--- src/rtl/clock_display_pkg.sv ---
// clock_display_pkg
// Shared constants for the multiplexed HH.MM.SS display: digit count,
// 7-segment codes ({g,f,e,d,c,b,a}, 1 = lit) and legal field limits.
// No ports.
package clock_display_pkg;

   localparam int NUM_DIGITS = 6;

   localparam logic [6:0] SEG_DIGIT [0:9] = '{
      7'h3F, 7'h06, 7'h5B, 7'h4F, 7'h66,
      7'h6D, 7'h7D, 7'h07, 7'h7F, 7'h6F
   };
   localparam logic [6:0] SEG_DASH  = 7'b1000000;
   localparam logic [6:0] SEG_BLANK = 7'b0000000;

   localparam logic [5:0] SEC_MAX = 6'd59;
   localparam logic [5:0] MIN_MAX = 6'd59;
   localparam logic [5:0] HR_MAX  = 6'd23;

   // BCD digit to segment code; non-decimal codes go dark.
   function automatic logic [6:0] seg_code(input logic [3:0] d);
      if (d < 4'd10) return SEG_DIGIT[d];
      return SEG_BLANK;
   endfunction

endpackage

--- src/rtl/clock_display_mux_bin2_to_bcd.sv ---
// bin2_to_bcd
// Combinational 6-bit binary to two BCD digits using a restoring
// compare/subtract chain (40, 20, 10), plus an out-of-range flag.
// Ports:
//   value  in  6  binary field value
//   limit  in  6  largest legal value of this field
//   tens   out 4  value / 10 (0..6)
//   ones   out 4  value % 10
//   over   out 1  value > limit
module bin2_to_bcd (
   input  logic [5:0] value,
   input  logic [5:0] limit,
   output logic [3:0] tens,
   output logic [3:0] ones,
   output logic       over
);

   logic [5:0] rem;

   always_comb begin
      rem  = value;
      tens = 4'd0;
      if (rem >= 6'd40) begin
         rem  = rem - 6'd40;
         tens = tens + 4'd4;
      end
      if (rem >= 6'd20) begin
         rem  = rem - 6'd20;
         tens = tens + 4'd2;
      end
      if (rem >= 6'd10) begin
         rem  = rem - 6'd10;
         tens = tens + 4'd1;
      end
      ones = rem[3:0];
      over = (value > limit);
   end

endmodule

--- src/rtl/clock_display_mux.sv ---
// clock_display_mux
// Scans a 6-digit multiplexed 7-segment display showing HH.MM.SS. The
// time is snapshotted once per scan frame so a frame never mixes two
// different times.
// Optional build macro: CLOCK_DISPLAY_12H_EN selects 12-hour display with
// a PM indicator on the decimal point of digit 0.
// Ports:
//   clock        in  1  system clock
//   reset        in  1  asynchronous, active-high
//   sec          in  6  binary seconds (0..59)
//   min          in  6  binary minutes (0..59)
//   hr           in  5  binary hours   (0..23)
//   seg          out 7  segments {g,f,e,d,c,b,a}
//   dp           out 1  decimal point of the enabled digit
//   an           out 6  one-hot digit enable, an[0] = sec ones
//   frame_start  out 1  pulse on the cycle the snapshot is taken
module clock_display_mux
   import clock_display_pkg::*;
#(
   parameter int SCAN_DIV       = 1000,
   parameter bit SEG_ACTIVE_LOW = 1'b0
) (
   input  logic                  clock,
   input  logic                  reset,
   input  logic [5:0]            sec,
   input  logic [5:0]            min,
   input  logic [4:0]            hr,
   output logic [6:0]            seg,
   output logic                  dp,
   output logic [NUM_DIGITS-1:0] an,
   output logic                  frame_start
);

   localparam int PW = (SCAN_DIV > 1) ? $clog2(SCAN_DIV) : 1;

   logic [PW-1:0] prescale_reg;
   logic [2:0]    index_reg;
   logic          load_pending_reg;
   logic [5:0]    snap_sec_reg;
   logic [5:0]    snap_min_reg;
   logic [4:0]    snap_hr_reg;

   logic tc;
   logic take;

   assign tc   = (prescale_reg == PW'(SCAN_DIV - 1));
   assign take = load_pending_reg | (tc & (index_reg == 3'd5));

   // load_pending_reg resets to 1, so the pulse is masked while in reset.
   assign frame_start = take & ~reset;

   always_ff @(posedge clock or posedge reset) begin
      if (reset) begin
         prescale_reg     <= '0;
         index_reg        <= 3'd0;
         load_pending_reg <= 1'b1;
         snap_sec_reg     <= '0;
         snap_min_reg     <= '0;
         snap_hr_reg      <= '0;
      end else begin
         load_pending_reg <= 1'b0;
         if (tc) begin
            prescale_reg <= '0;
            index_reg    <= (index_reg == 3'd5) ? 3'd0 : index_reg + 3'd1;
         end else begin
            prescale_reg <= prescale_reg + PW'(1);
         end
         if (take) begin
            snap_sec_reg <= sec;
            snap_min_reg <= min;
            snap_hr_reg  <= hr;
         end
      end
   end

   // On the very first frame the snapshot register is still loading while
   // digit 0 is being registered, so bypass it with the live inputs.
   logic [5:0] src_sec;
   logic [5:0] src_min;
   logic [4:0] src_hr;

   assign src_sec = load_pending_reg ? sec : snap_sec_reg;
   assign src_min = load_pending_reg ? min : snap_min_reg;
   assign src_hr  = load_pending_reg ? hr  : snap_hr_reg;

   logic [4:0] hour_disp;
   logic       pm;

`ifdef CLOCK_DISPLAY_12H_EN
   // Out-of-range hours pass through unchanged so the converter still
   // flags them and shows dashes.
   always_comb begin
      hour_disp = src_hr;
      if (src_hr == 5'd0)
         hour_disp = 5'd12;
      else if ((src_hr > 5'd12) && ({1'b0, src_hr} <= HR_MAX))
         hour_disp = src_hr - 5'd12;
      pm = (src_hr >= 5'd12) && ({1'b0, src_hr} <= HR_MAX);
   end
`else
   assign hour_disp = src_hr;
   assign pm        = 1'b0;
`endif

   // Field 0 = sec, 1 = min, 2 = hr; field f drives digits 2f (ones) and
   // 2f+1 (tens).
   logic [5:0] field_val [3];
   logic [5:0] field_lim [3];
   logic [3:0] field_tens [3];
   logic [3:0] field_ones [3];
   logic [2:0] field_over;
   logic [6:0] digit_seg [NUM_DIGITS];

   assign field_val[0] = src_sec;
   assign field_val[1] = src_min;
   assign field_val[2] = {1'b0, hour_disp};
   assign field_lim[0] = SEC_MAX;
   assign field_lim[1] = MIN_MAX;
   assign field_lim[2] = HR_MAX;

   genvar gi;
   generate
      for (gi = 0; gi < 3; gi++) begin : g_field
         bin2_to_bcd u_conv (
            .value (field_val[gi]),
            .limit (field_lim[gi]),
            .tens  (field_tens[gi]),
            .ones  (field_ones[gi]),
            .over  (field_over[gi])
         );
         assign digit_seg[2*gi]   = field_over[gi] ? SEG_DASH : seg_code(field_ones[gi]);
         assign digit_seg[2*gi+1] = field_over[gi] ? SEG_DASH : seg_code(field_tens[gi]);
      end
   endgenerate

   logic [6:0]            seg_next;
   logic                  dp_next;
   logic [NUM_DIGITS-1:0] an_next;

   always_comb begin
      seg_next = SEG_BLANK;
      case (index_reg)
         3'd0:    seg_next = digit_seg[0];
         3'd1:    seg_next = digit_seg[1];
         3'd2:    seg_next = digit_seg[2];
         3'd3:    seg_next = digit_seg[3];
         3'd4:    seg_next = digit_seg[4];
         3'd5:    seg_next = digit_seg[5];
         default: seg_next = SEG_BLANK;
      endcase
      an_next = NUM_DIGITS'(1) << index_reg;
      // Separators follow MM (digit 2) and HH (digit 4); digit 0 carries PM.
      dp_next = (index_reg == 3'd2) || (index_reg == 3'd4) ||
                ((index_reg == 3'd0) && pm);
   end

   logic [6:0]            seg_reg;
   logic                  dp_reg;
   logic [NUM_DIGITS-1:0] an_reg;

   always_ff @(posedge clock or posedge reset) begin
      if (reset) begin
         seg_reg <= '0;
         dp_reg  <= 1'b0;
         an_reg  <= '0;
      end else begin
         seg_reg <= seg_next;
         dp_reg  <= dp_next;
         an_reg  <= an_next;
      end
   end

   assign seg = SEG_ACTIVE_LOW ? ~seg_reg : seg_reg;
   assign dp  = SEG_ACTIVE_LOW ? ~dp_reg  : dp_reg;
   assign an  = SEG_ACTIVE_LOW ? ~an_reg  : an_reg;

endmodule

--- config.mk ---
export PLATFORM = asap7
export DESIGN_NAME = clock_display_mux
export DESIGN_NICKNAME = d
export VERILOG_FILES = /design/src/rtl/clock_display_pkg.sv /design/src/rtl/clock_display_mux_bin2_to_bcd.sv /design/src/rtl/clock_display_mux.sv
export SDC_FILE = /design/constraint.sdc
export NUM_CORES = 1
export LEC_CHECK = 0
export ABC_CLOCK_PERIOD_IN_PS = 640
export BUFFER_PORTS_ARGS = -buffer_cell BUFx2_ASAP7_75t_R
export CAP_MARGIN = 20
export CORE_UTILIZATION = 40
export CORNER = TC
export DETAILED_ROUTE_END_ITERATION = 8
export MAX_ROUTING_LAYER = M5
export SYNTH_ARGS = -nofsm -noshare
export SYNTH_HDL_FRONTEND = slang
export SYNTH_HIERARCHICAL = 1
export SYNTH_MINIMUM_KEEP_SIZE = 0
export SYNTH_SLANG_ARGS = --single-unit
export TNS_END_PERCENT = 30
--- constraint.sdc ---
# times in ps, capacitances in fF
create_clock -name clock -period 640 [get_ports clock]
set_input_delay 0 -clock clock [delete_from_list [all_inputs] [get_ports clock]]
set_output_delay 0 -clock clock [all_outputs]
set_load 2 [all_outputs]
* Yosys cells after proc, flatten, opt, wreduce, memory -nomap -nowiden
Memory sizes are Yosys's and may differ from the RTL's.
Index checks and enable logic that the tools add are counted.
** Storage, ports and cells
- Output and inout port bits :: 15
- Bits in writable memories :: 0
- ROM bits :: 672
- Memories :: 6
- Latch bits :: 0
- Register bits :: 45
- Word-level logic and storage cells :: 135
** Operators by class
- Eq/ne operators :: 6
- Mux-type cells :: 60
- Divide/modulo/power cells :: 0
- Add/subtract/negate cells :: 17
- $lt $le $gt $ge :: 24
- Multipliers :: 0
- Reductions and logical operators :: 2
- Bitwise gates (word level) :: 10
- Shifts and indexed selects :: 1
** Memory list
- (name not given) :: words 16, bits a word 7, rd ports 1, clocked after Yosys merged registers in 0, wr ports 0, RTL line clock_display_pkg.sv:22 : if (d < 4'd10) return SEG_DIGIT[d];
- (name not given) :: words 16, bits a word 7, rd ports 1, clocked after Yosys merged registers in 0, wr ports 0, RTL line clock_display_pkg.sv:22
- (name not given) :: words 16, bits a word 7, rd ports 1, clocked after Yosys merged registers in 0, wr ports 0, RTL line clock_display_pkg.sv:22
- (name not given) :: words 16, bits a word 7, rd ports 1, clocked after Yosys merged registers in 0, wr ports 0, RTL line clock_display_pkg.sv:22
- (name not given) :: words 16, bits a word 7, rd ports 1, clocked after Yosys merged registers in 0, wr ports 0, RTL line clock_display_pkg.sv:22
- (name not given) :: words 16, bits a word 7, rd ports 1, clocked after Yosys merged registers in 0, wr ports 0, RTL line clock_display_pkg.sv:22
** Operators with widths (number)
- 7-bit two-way mux :: 30
- 6-bit two-way mux :: 8
- 7-bit one-hot mux with 6 select lines :: 1
- 4-bit two-way mux :: 9
- 5-bit >= comparator, second input constant :: 6
- 4-bit inverter with 5-bit output :: 6
- 4-bit less-than comparator, second input constant :: 6
- 6-bit by 4-bit >= comparator with 1-bit output, second input constant :: 3
- 6-bit by 5-bit >= comparator with 1-bit output, second input constant :: 3
- 6-bit by 5-bit subtractor with 6-bit output, second input constant :: 3
- 3-bit by 2-bit adder with 4-bit output, second input constant :: 3
- 4-bit by 1-bit adder with 4-bit output, second input constant :: 3
- 6-bit >= comparator, second input constant :: 2
- 6-bit greater-than comparator, second input constant :: 2
- 3-bit two-way mux :: 4
- 4-bit subtractor, second input constant :: 3
- 6-bit subtractor, second input constant :: 2
- 10-bit by 1-bit adder with 10-bit output, second input constant :: 1
- 10-bit == test, second input constant :: 1
- 10-bit two-way mux :: 1
- 3-bit by 2-bit == test with 1-bit output, second input constant :: 2
- 3-bit == test, second input constant :: 2
- 5-bit by 6-bit >= comparator with 1-bit output, second input constant :: 1
- 1-bit two-way mux :: 6
- other kinds (11) :: 12

* Longest topological paths before layout
Gate-level depths: netlist of run 1.
- Depth after elaboration :: 15
- Gate-level depth with buffers :: 16

* By module
The synthesis of run 1 kept the hierarchy.
** By module, submodules not included
- clock_display_mux :: times used 1, cells an instance 385, area an instance 48.493 sq um
- bin2_to_bcd :: times used 3, cells an instance 51, area an instance 5.249 sq um

* Least setup slack after synthesis of run 1
No wires, ideal clock.
- Path type :: reg2reg
- Start :: register load_pending_reg
- End :: register seg_reg[3], in the netlist seg[3]
- Data required time :: 631.5 ps
- Setup slack :: 153.2 ps
- Path buffers :: 4
- Arrival time :: 478.3 ps
- Library setup time :: 8.5 ps
- Period minus slack after synthesis :: 486.8 ps
- Stages on the path, launching flop included :: 17
- Cell sequence :: DFFASRHQNx1 BUFx2 BUFx2 NAND2x1 OA21x2 BUFx6f INVx5 OA211x2 AO21x1 AOI21x1 XNOR2x1 BUFx2 INVx1 AND2x2 OR4x1 AND3x1 OR4x1
** RTL lines
- start, declared :: RTL line clock_display_mux.sv:38 : logic load_pending_reg;
- start signal, assigned :: RTL line clock_display_mux.sv:56 : load_pending_reg <= 1'b1;
- start signal, assigned :: RTL line clock_display_mux.sv:61 : load_pending_reg <= 1'b0;
- end signal, assigned :: RTL line clock_display_mux.sv:167 : seg_reg <= seg_next;
- end, declared :: RTL line clock_display_mux.sv:157 : logic [6:0] seg_reg;

==> results.ini, run 1 <==
[status]
status=complete, no violations

[placed_design]
io_buffers=33
dp_slack_ps=140.5
post_dp_cell_area_um2=67.83
gp_congestion=0.6059
dp_hpwl_um=918.7

[sta]
worstMarginPinSlew_ps=210.2
period_share_pct=79.59
setup_ws_ps=130.6
relSlewSlack_pct=34.31
rsz0062_at_grt=no
timing.fmax_mhz=1963
hold_viol_final=0
drv_slew=0
fin_crit_ps=509.4
setup_tns_ps=0
setup_viol=0
skew_ps=3.691
timing.hold.ws_ps=0.2760

[synthesis]
synth_cells=538
syn_area_um2=64.24
synthTopCellsByArea=DFFASRHQNx1 (27%), OA21x2 (8.3%), NAND2x1 (7.2%)
yosysSeqAreaShare_pct=26.55
synth_cell_type_count=41
postSynth.asyncResetShare_pct=100.0
syn_area_per_cell_um2=0.1194
yosysWarnings=35
yosysMostFrequentCell=INVx1
synth_top_area_share_pct=26.55
synth_flop_cell=DFFASRHQNx1
synth_common_cells=INVx1 (66), NAND2x1 (53), OA21x2 (52)
synth_largest_area_cell=DFFASRHQNx1
ys_ff_latch=45

[global_routing]
grt_max_degree=46
grt_pass1_vias=4432
overflow=0
grt_pass1_wl_um=2006
track_usage_pct=9.147

[clocking]
cts_made_buffers=5
cts-resized-gates=0
cts_tree=built
htreeDepth=2
path_clk_slew_ps=25
clock_latency_ps=59
cts_buffer_depth=2
cts.sinks=45
postCtsSetupRepairBufs=0
ctsHoldBuffers=52
clockRootBuffer=BUFx4

[die]
num_rows=46
dieArea_um2=215.3
pin_count=34
design.core.area_um2=156.9
dieWidth_um=14.67
initial_core_util_pct=40.93
die_h_um=14.67

[critical_path]
cp.arrival_ps=564
worst_r2r_path_depth=13
cp-start-kind=register
crit_required_ps=695
end_kind=register
worst-setup-path-type=reg -> reg
cp_max_fo=35

[cells_and_area]
area_growth_pct=12.67
antenna_cells=0
final_nets=677
fin_area_um2=72.38
largest_reg_flops=10
num-fill-cells=855
post-route-util_pct=46.12
drive_gt1_share_pct=34.45

[routing]
m4WireLength_um=72
drt_iter0_drc=146
route.m3.wl_um=615
drc=0
ant_nets=0
drt_pass1_iterations=4
wire_per_inst_um=1.606
via_per_inst=6.587
num_vias=4947
totalWireLength_um=1206
wl_m2_um=500

[power_and_ir_drop]
power.density_mw_per_mm2=3551
p_leak_uw=0.05156
ir_drop_v=0.0009476

[min_path]
timing.hold.worst.class=in -> async

[job]
maxCapViolations=0

-- final cells by class --
type                       instances  area, um^2  share of cell area (%)
clock buffer                       6      0.5832                  0.8058
tap                               92       2.683                   3.707
inverter                          73       3.528                   4.875
multi-input combinational        366       38.46                   53.14
sequential                        45       17.06                   23.57
clock inverter                     2      0.1750                  0.2417
timing repair buffer              86       6.342                   8.763
tie                               81       3.543                   4.895
-- final timing paths --
kind	startpoint	end	slack, ps
max reg2reg	load_pending_reg$_DFF_PP1_	seg[3]$_DFF_PP0_	131
min reg2reg	prescale_reg[0]$_DFF_PP0_	prescale_reg[0]$_DFF_PP0_	61
min	reset	snap_min_reg[1]$_DFFE_PP0P_	0.3
min in group clock	hr[4]	snap_hr_reg[4]$_DFFE_PP0P_	12
max in group asynchronous	reset	load_pending_reg$_DFF_PP1_	561
max	load_pending_reg$_DFF_PP1_	seg[3]$_DFF_PP0_	131
-- where the power goes --
part | internal, uW | switching [uW] | total (uW)
logic | 66.3 | 74.0 | 140
clock network | 17.4 | 28.3 | 45.7
registers | 67.6 | 3.40 | 71.0
-- metal layers --
| metal | track usage (%) | vias to the layer above | share of wire, % |
|---|---|---|---|
| M1 | - | 1986 | - |
| M2 | 16.60 | 2758 | 41 |
| M3 | 14.32 | 189 | 51 |
| M4 | 1.656 | 14 | 6.0 |
| M5 | 1.435 | 0 | 1.5 |
| M6 | - | 0 | 0 |
| M7 | - | - | 0 |
-- placed cells by master, fill, tap and decap left out, types with 2 or more instances in the layout --
cell	netlist	routed
BUFx2	32	86
TIEHIx1	1	68
INVx1	66	65
NAND2x1	53	53
OA21x2	52	52
DFFASRHQNx1	45	45
OR3x1	32	32
AND3x1	27	27
AO21x1	26	26
OR4x1	23	23
NOR2x1	20	20
AND2x2	16	16
OAI21x1	13	13
TIELOx1	4	13
XNOR2x2	12	12
MAJx2	11	11
OA211x2	11	11
AOI21x1	11	11
AO32x1	8	8
AO22x1	7	7
OR2x2	6	6
XNOR2x1	6	6
XOR2x2	5	5
OAI22x1	5	5
BUFx4	0	5
AND4x1	4	4
OA222x2	4	4
AO221x1	4	4
INVx5	3	4
INVx4	3	3
OA22x2	3	3
INVx2	1	2
OA33x2	2	2
-- per-stage QoR --
| stage | instances | total power (uW) |
|---|---|---|
| after floorplan | 614 | 202.8 |
| after global placement | 691 | 204.4 |
| after detailed placement | 691 | 205.8 |
| after CTS | 751 | 257.4 |
| after global routing | 751 | 267.7 |
| final | 751 | 257.0 |
-- logic make-up after synthesis --
group / Yosys count / synth area share (%)
xor gates and xnor gates: 23 / 5.878
DFF: 45 / 26.55
other: 5 / 0.3404
buffers and inverters: 122 / 13.23
adders and majority gates: 11 / 2.247
and+or+nand+nor: 182 / 25.44
AOI/OAI and AO/OA: 150 / 26.31
-- critical path, cell delays in order, from the launching register on --
cell and delay [ps]:
DFFASRHQNx1 63, BUFx6f 36, NAND2x1 23, OA21x2 43
INVx1 24, OA211x2 43, AO21x1 24, AOI21x1 37
XNOR2x1 42, INVx1 34, AND2x2 32, OR4x1 38
AND3x1 18, OR4x1 38
No activity file was read; power rests on OpenSTA's default activity.
==> run 2: changes to the inputs <==
--- a/config.mk
+++ b/config.mk
@@ -5,7 +5,8 @@
 export SDC_FILE = /design/constraint.sdc
 export NUM_CORES = 1
 export LEC_CHECK = 0
-export ABC_CLOCK_PERIOD_IN_PS = 640
+export ABC_AREA = 1
+export ABC_CLOCK_PERIOD_IN_PS = 458
 export BUFFER_PORTS_ARGS = -buffer_cell BUFx2_ASAP7_75t_R
 export CAP_MARGIN = 20
 export CORE_UTILIZATION = 40
==> constraint.sdc (replaced) <==
# times in ps, capacitances in fF
create_clock -name clock -period 458 [get_ports clock]
set_input_delay 0 -clock clock [delete_from_list [all_inputs] [get_ports clock]]
set_output_delay 0 -clock clock [all_outputs]
set_load 2 [all_outputs]
==> run 2 against run 1 <==
Effect of this change: the flow now finishes with violations (negative setup slack); register-to-register slack worse by 140 ps; global-route usage up 0.28 points; utilization up 5.4 points; critical path depth grew 6; area after synthesis up 8.1%; clock skew shrank 0.32 ps; maximum frequency up 9.6%; clock power up 67%; sequential share of layout area is 4.1 points lower; highest routed layer unchanged.
==> results.ini, run 2 <==
[status]
status=finished with violations
violations=negative setup slack

[die]
design.core.area_um2=170.1  ; +8.4%
dieArea_um2=230.2  ; +6.9%
die_h_um=15.17  ; +3.4%
num_rows=48  ; +4.3%
dieWidth_um=15.17  ; +3.4%
pin_count=34  ; unchanged
initial_core_util_pct=40.82  ; -0.11 points

[synthesis]
synth_common_cells=INVx1 (97), NOR2x1 (86), OAI21x1 (62)
synth_largest_area_cell=DFFASRHQNx1
yosysWarnings=35  ; unchanged
synth-simple-area-share_pct=31.57  ; +6.1 points
yosysMostFrequentCell=INVx1
synthAdderAreaFrac_pct=0  ; -2.2 points
synth_flop_cell=DFFASRHQNx1
postSynth.asyncResetShare_pct=100.0  ; unchanged
syn_area_per_cell_um2=0.1193  ; -0.11%
synth_comb_area_leader=simple AND/OR/NAND/NOR gates
synthTopCellsByArea=DFFASRHQNx1 (25%), NOR2x1 (11%), OAI21x1 (10%)
syn_area_um2=69.42  ; +8.1%
yosysSeqAreaShare_pct=24.57  ; -2.0 points
synth_top_area_share_pct=24.57  ; -2.0 points
ys_ff_latch=45  ; unchanged
synth_compound_area_share_pct=29.83  ; +3.5 points
synth_cells=582  ; +8.2%
synth_cell_type_count=35  ; -15%
synth_xor_xnor_area_share_pct=3.697  ; -2.2 points

[sta]
setup_viol=6  ; +6
relSlewSlack_pct=34.13  ; -0.18 points
skew_ps=3.368  ; -0.3229 ps
fin_crit_ps=464.7  ; -44.67 ps
setup_ws_ps=-6.687  ; -137.3 ps
hold_viol_final=0  ; unchanged
period_share_pct=101.5  ; +22 points
drv_slew=0  ; unchanged
timing.fmax_mhz=2152  ; +9.6%
worstMarginPinSlew_ps=210.8  ; +0.5771 ps
rsz0062_at_grt=yes

[cells_and_area]
area_growth_pct=26.15
layout_common_cells=BUFx2 (86), NOR2x1 (84), INVx1 (82)
largest_reg_flops=10  ; unchanged
drive_gt1_share_pct=33.71  ; -0.74 points
multi_input_area_um2=45.45  ; +18%
antenna_cells=0  ; unchanged
seq_area_um2=17.06  ; unchanged
num-fill-cells=876  ; +2.5%
final_nets=819  ; +21%
finalNonFillerCells=897  ; +19%
final_common_cell=BUFx2

[global_routing]
grt_pass1_vias=5133  ; +16%
grt_pass1_wl_um=2213  ; +10%
track_usage_pct=9.423  ; +0.28 points
grt_max_degree=46  ; unchanged
overflow=0  ; unchanged

[routing]
num_vias=5165  ; +4.4%
drt_pass1_iterations=2  ; -2
drt_iter0_drc=81  ; -45%
wire_per_inst_um=1.436  ; -11%
totalWireLength_um=1288  ; +6.8%
ant_nets=0  ; unchanged
drc=0  ; unchanged
via_per_inst=5.758  ; -13%

[critical_path]
path_cells=INVx2 > BUFx3 > NOR2x1 > AO21x2 > AND2x4 > OAI21x1 > AOI21x1 > BUFx3 > XOR2x2 > XOR2x2 > AOI21x1 > INVx2 > BUFx3 > AOI21x1 > NAND2x1 > OAI21x1 > AOI21x1 > NOR2x1 > NAND2x1
path_buf_inv=5  ; +2
cp-start-kind=register
reg2reg_to=seg[3]$_DFF_PP0_
end_kind=register
worst_r2r_path_depth=19  ; +6
cp_max_fo=5  ; -86%
critPathSlowestCell=DFFASRHQNx1
crit_top_cell=AOI21x1
regToRegSetupSlack_ps=-7  ; -137 ps
cp.arrival_ps=507  ; -58 ps
worst-setup-path-type=reg -> reg
crit_required_ps=500  ; -195 ps
slowest_delay_ps=64  ; about the same
rr_startpoint=load_pending_reg$_DFF_PP1_
path_delay_family=compound AO/OA/AOI/OAI gates

[clocking]
cts_tree=built
path_clk_slew_ps=27  ; +2 ps
cts_buffer_depth=2  ; unchanged
cts.sinks=45  ; unchanged
htreeDepth=2  ; unchanged
clockRootBuffer=BUFx4
clock_latency_ps=59  ; about the same
cts_made_buffers=5  ; unchanged

[placed_design]
io_buffers=33  ; unchanged
post-place-cells=831  ; +20%
dp_hpwl_um=1084  ; +18%
gp_congestion=0.5909  ; -2.5%

[power_and_ir_drop]
power.density_mw_per_mm2=5511  ; +55%
p_total_uw=482.6  ; +88%
p_leak_uw=0.06228  ; +21%
ir_drop_v=0.001797  ; +90%

[min_path]
min_from=sec[5]
timing.hold.worst.class=in -> reg
hold_end=snap_sec_reg[5]$_DFFE_PP0P_
whs_path_depth=6

[job]
maxCapViolations=0  ; unchanged

run 2: changes by cell type after synthesis, moves of 21 or more:
cell     before  now
AOI21x1      11   36
INVx1        66   97
NAND2x2       0   21
NOR2x1       20   86
OA21x2       52    8
OAI21x1      13   62
OR3x1        32    1
OR4x1        23    0
run 2: layout make-up:
cell class	count	share of cell area, %
clock buffers	7	0.9824
clock inverters	1	0.1332
inverters	113	6.310
multi-input cells	401	51.90
flip-flops and latches	45	19.48
well taps	96	3.197
tie cells	87	4.346
repair buffers	147	13.65
run 2: worst max path at each step:
stage                               startpoint                to  slack (ps)  cells past startpoint
floorplan           load_pending_reg$_DFF_PP1_  seg[1]$_DFF_PP0_         -17                     19
global placement    load_pending_reg$_DFF_PP1_  seg[1]$_DFF_PP0_          -6                     18
detailed placement  load_pending_reg$_DFF_PP1_  seg[1]$_DFF_PP0_         -12                     19
CTS                 load_pending_reg$_DFF_PP1_  seg[2]$_DFF_PP0_          -8                     18
global route        load_pending_reg$_DFF_PP1_  seg[2]$_DFF_PP0_         -23                     18
finish              load_pending_reg$_DFF_PP1_  seg[3]$_DFF_PP0_          -7                     19
run 2: tightest hold or removal path: stages:
cell and delay (ps):
BUFx2 15, BUFx2 18, BUFx2 18, OAI21x1 6, BUFx2 16, NAND2x1 8
run 2: cells by family after synthesis:
kind of cell    count (synthesis)
buf+inv                       131
simple gates                  209
xor+xnor                       16
compound gates                176
flops                          45
other cells                     5
run 2: what timing repair did:
action,4_1_cts,5_1_grt
setup buffers,2,3
setup endpoints to repair,6,7
hold buffers,52,1
gates cloned,0,0
hold endpoints to repair,61,1
pin swaps,9,6
gates resized for setup,0,2
run 2: through the flow:
step | setup slack [ps] | instance area, um^2 | hold slack [ps] | utilization, % | setup TNS, ps
6_report | -6.687 | 87.57 | 4.326 | 51.49 | -22.96
5_1_grt | -23.48 | 87.57 | 2.895 | 51.49 | -137.5
4_1_cts | -7.522 | 87.14 | 1.324 | 51.24 | -35.12
3_5_place_dp | -11.58 | 82.14 | 22.21 | 48.30 | -55.40
3_3_place_gp | -5.895 | 82.14 | 22.24 | 48.30 | -19.62
2_1_floorplan | -17.23 | 73.61 | 1.396 | - | -72.26
run 2: layer usage:
layer	global-route usage (%)	vias to the layer above	wire length (um)
M5	1.239	0	21
M1	-	2203	-
M2	15.93	2815	514
M3	16.05	125	683
M4	1.604	22	68
M7	-	-	0
M6	-	0	0
run 2: power by group:
part           switching (uW)  leakage (uW)  internal (uW)
combinational             176        0.0536            126
clock                    40.2       0.00123           36.0
sequential               5.33       0.00744           99.0
==> run 3: changes to the inputs <==
--- a/config.mk
+++ b/config.mk
@@ -12,7 +12,6 @@
 export CORE_UTILIZATION = 40
 export CORNER = TC
 export DETAILED_ROUTE_END_ITERATION = 8
-export MAX_ROUTING_LAYER = M5
 export SYNTH_ARGS = -nofsm -noshare
 export SYNTH_HDL_FRONTEND = slang
 export SYNTH_HIERARCHICAL = 1
==> run 3 against run 2 <==
Effect of this change: the run still ends with negative setup slack unresolved; final area fell by 0.15%; combinational power barely moved; cell count down 0.33%; hold slack worse by 1.1 ps; utilization is 0.077 points lower; clock skew grew 0.27 ps; routed wire length about the same; maximum frequency increased by 0.85%; power increased by 0.14%; critical path depth is 1 lower; critical path type unchanged; register-to-register slack better by 4 ps.
==> results.ini, run 3 (synthesis results as in run 2) <==
[status]
status=finished with violations
violations=negative setup slack

[sta]
drv_slew=0  ; unchanged
rsz0062_at_grt=yes
relSlewSlack_pct=36.31  ; +2.2 points
fin_crit_ps=460.8  ; -3.906 ps
period_share_pct=100.6  ; -0.85 points
worstMarginPinSlew_ps=203.8  ; -6.975 ps
setup_viol=4  ; -2
timing.fmax_mhz=2170  ; +0.85%
hold_viol_final=0  ; unchanged
setup_ws_ps=-2.780  ; +3.906 ps
skew_ps=3.639  ; +0.2709 ps
setup_tns_ps=-7.566  ; +15.40 ps

[power_and_ir_drop]
combPwrFrac_pct=62.4  ; -0.2 points
pwr-share-clk_pct=16.0  ; +0.2 points
power.density_mw_per_mm2=5527  ; +0.29%
ir_drop_v=0.001540  ; -14%
p_switching_uw=223.5  ; +0.80%
intPower_uw=259.7  ; -0.43%
p_total_uw=483.3  ; +0.14%
seq_power_share_pct=21.6  ; about the same
switching_share_pct=46.25  ; +0.30 points
p_leak_uw=0.06215  ; -0.21%

[routing]
via_per_inst=5.752  ; -0.11%
wl_m2_um=515  ; +0.19%
drc=0  ; unchanged
m4WireLength_um=74  ; +8.8%
totalWireLength_um=1289  ; about the same
num_vias=5142  ; -0.45%
drt_iter0_drc=56  ; -31%
wire_per_inst_um=1.442  ; +0.41%
drt_pass1_iterations=3  ; +1
ant_nets=0  ; unchanged
route.m3.wl_um=684  ; +0.15%

[cells_and_area]
final_common_cell=BUFx2
layout_common_cells=BUFx2 (85), NOR2x1 (83), INVx1 (82)
antenna_cells=0  ; unchanged
finalNonFillerCells=894  ; -0.33%
drive_gt1_share_pct=33.71  ; about the same
num-fill-cells=933  ; +6.5%
largest_reg_flops=10  ; unchanged
area_growth_pct=25.96
final_nets=816  ; -0.37%

[placed_design]
dp_slack_ps=-11.81  ; -0.2297 ps
post-place-cells=831  ; unchanged
io_buffers=33  ; unchanged
gp_congestion=0.5697  ; -3.6%
dp_hpwl_um=1076  ; -0.76%

[critical_path]
cp_max_fo=10  ; +5
end_kind=register
reg2reg_to=seg[2]$_DFF_PP0_
path_cells=INVx2 > BUFx6f > NOR2x1 > AO21x2 > AND2x4 > OAI21x1 > AOI21x1 > XOR2x2 > OAI21x1 > AOI21x1 > NOR2x2 > INVx2 > AOI21x1 > NOR2x1 > INVx2 > NOR2x1 > OAI21x1 > NAND3x1
regToRegSetupSlack_ps=-3  ; +4 ps
worst-setup-path-type=reg -> reg
slowest_delay_ps=63  ; about the same
rr_startpoint=load_pending_reg$_DFF_PP1_
critPathSlowestCell=DFFASRHQNx1
cp-start-kind=register
cp.arrival_ps=502  ; -5 ps
startpoint=load_pending_reg$_DFF_PP1_
crit_required_ps=499  ; about the same
worst_r2r_path_depth=18  ; -1

[die]
die_h_um=15.17  ; unchanged
pin_count=34  ; unchanged
dieWidth_um=15.17  ; unchanged
dieArea_um2=230.2  ; unchanged
initial_core_util_pct=40.82  ; unchanged
design.core.area_um2=170.1  ; unchanged
num_rows=48  ; unchanged

[clocking]
cts.sinks=45  ; unchanged
path_clk_slew_ps=28  ; about the same
cts_made_buffers=5  ; unchanged
cts_tree=built
clock_latency_ps=59  ; about the same
htreeDepth=2  ; unchanged
cts_buffer_depth=2  ; unchanged
clockRootBuffer=BUFx4

[global_routing]
grt_max_degree=46  ; unchanged
track_usage_pct=7.139  ; -2.3 points
grt_pass1_wl_um=2182  ; -1.4%
grt_pass1_vias=5045  ; -1.7%
overflow=0  ; unchanged

[min_path]
timing.hold.worst.class=in -> async

[job]
maxCapViolations=0  ; unchanged

## run 3: changes by cell type in the layout (fill, tap and decap cells not counted)
cell     before  now
BUFx3        55   53
BUFx2        86   85
NAND2x1      49   48
NAND2x2      21   22
NOR2x1       84   83
NOR2x2        5    6
## run 3: layer usage
metal / track usage [%] / part of all wire [%]
M7: 0 / 0
M6: 0 / 0
M5: 1.005 / 1.2
M4: 1.639 / 5.7
M3: 15.73 / 53
M2: 15.94 / 40
## run 3: timing repair
| action | in CTS | in global routing |
|---|---|---|
| hold buffers | 52 | 0 |
| pin swaps | 7 | 5 |
| resized for setup | 2 | 4 |
| setup endpoints to repair | 6 | 7 |
| setup buffers | 3 | 0 |
| endpoints found under the hold margin | 61 | 0 |
## run 3: through the flow
step / util (%) / area [um^2] / hold slack [ps]
after detailed placement: 48.30 / 82.14 / 22.19
after global routing: 51.41 / 87.44 / 1.824
after global placement: 48.30 / 82.14 / 22.21
after floorplan: - / 73.61 / 1.396
after CTS: 51.34 / 87.31 / 1.152
final: 51.41 / 87.44 / 3.242
## run 3: critical path, delay by kind of cell (launching register included)
kind	cells	cell delay (ps)
XOR/XNOR	1	44
buffers and inverters	4	74
AND/OR/NAND/NOR	6	112
flip-flops	1	63
AO/OA/AOI/OAI	7	143
## run 3: layout make-up
type / count / area, um^2 / area share [%]
flip-flops and latches: 45 / 17.06 / 19.51
clock inverters: 1 / 0.1166 / 0.1334
inverters: 113 / 5.526 / 6.320
well taps: 96 / 2.799 / 3.202
clock buffers: 7 / 0.8602 / 0.9838
repair buffers: 144 / 11.71 / 13.39
tie cells: 87 / 3.805 / 4.352
multi-input cells: 401 / 45.56 / 52.11
## run 3: power by group through the flow
stage                     Sequential, uW  Combinational [uW]  Clock [uW]
after floorplan                      106                 231           0
after global placement               107                 287           0
after detailed placement             107                 292           0
after CTS                            104                 301        78.9
after global routing                 105                 317        82.4
final                                104                 302        77.4
## run 3: how the worst max path moves through the flow
stage / slack [ps] / depth (start not counted) / endpoint
2_1_floorplan: -17 / 19 / seg[1]$_DFF_PP0_
3_3_place_gp: -6 / 18 / seg[1]$_DFF_PP0_
3_5_place_dp: -12 / 19 / seg[1]$_DFF_PP0_
4_1_cts: -6 / 18 / seg[1]$_DFF_PP0_
5_1_grt: -21 / 19 / seg[2]$_DFF_PP0_
6_report: -3 / 18 / seg[2]$_DFF_PP0_
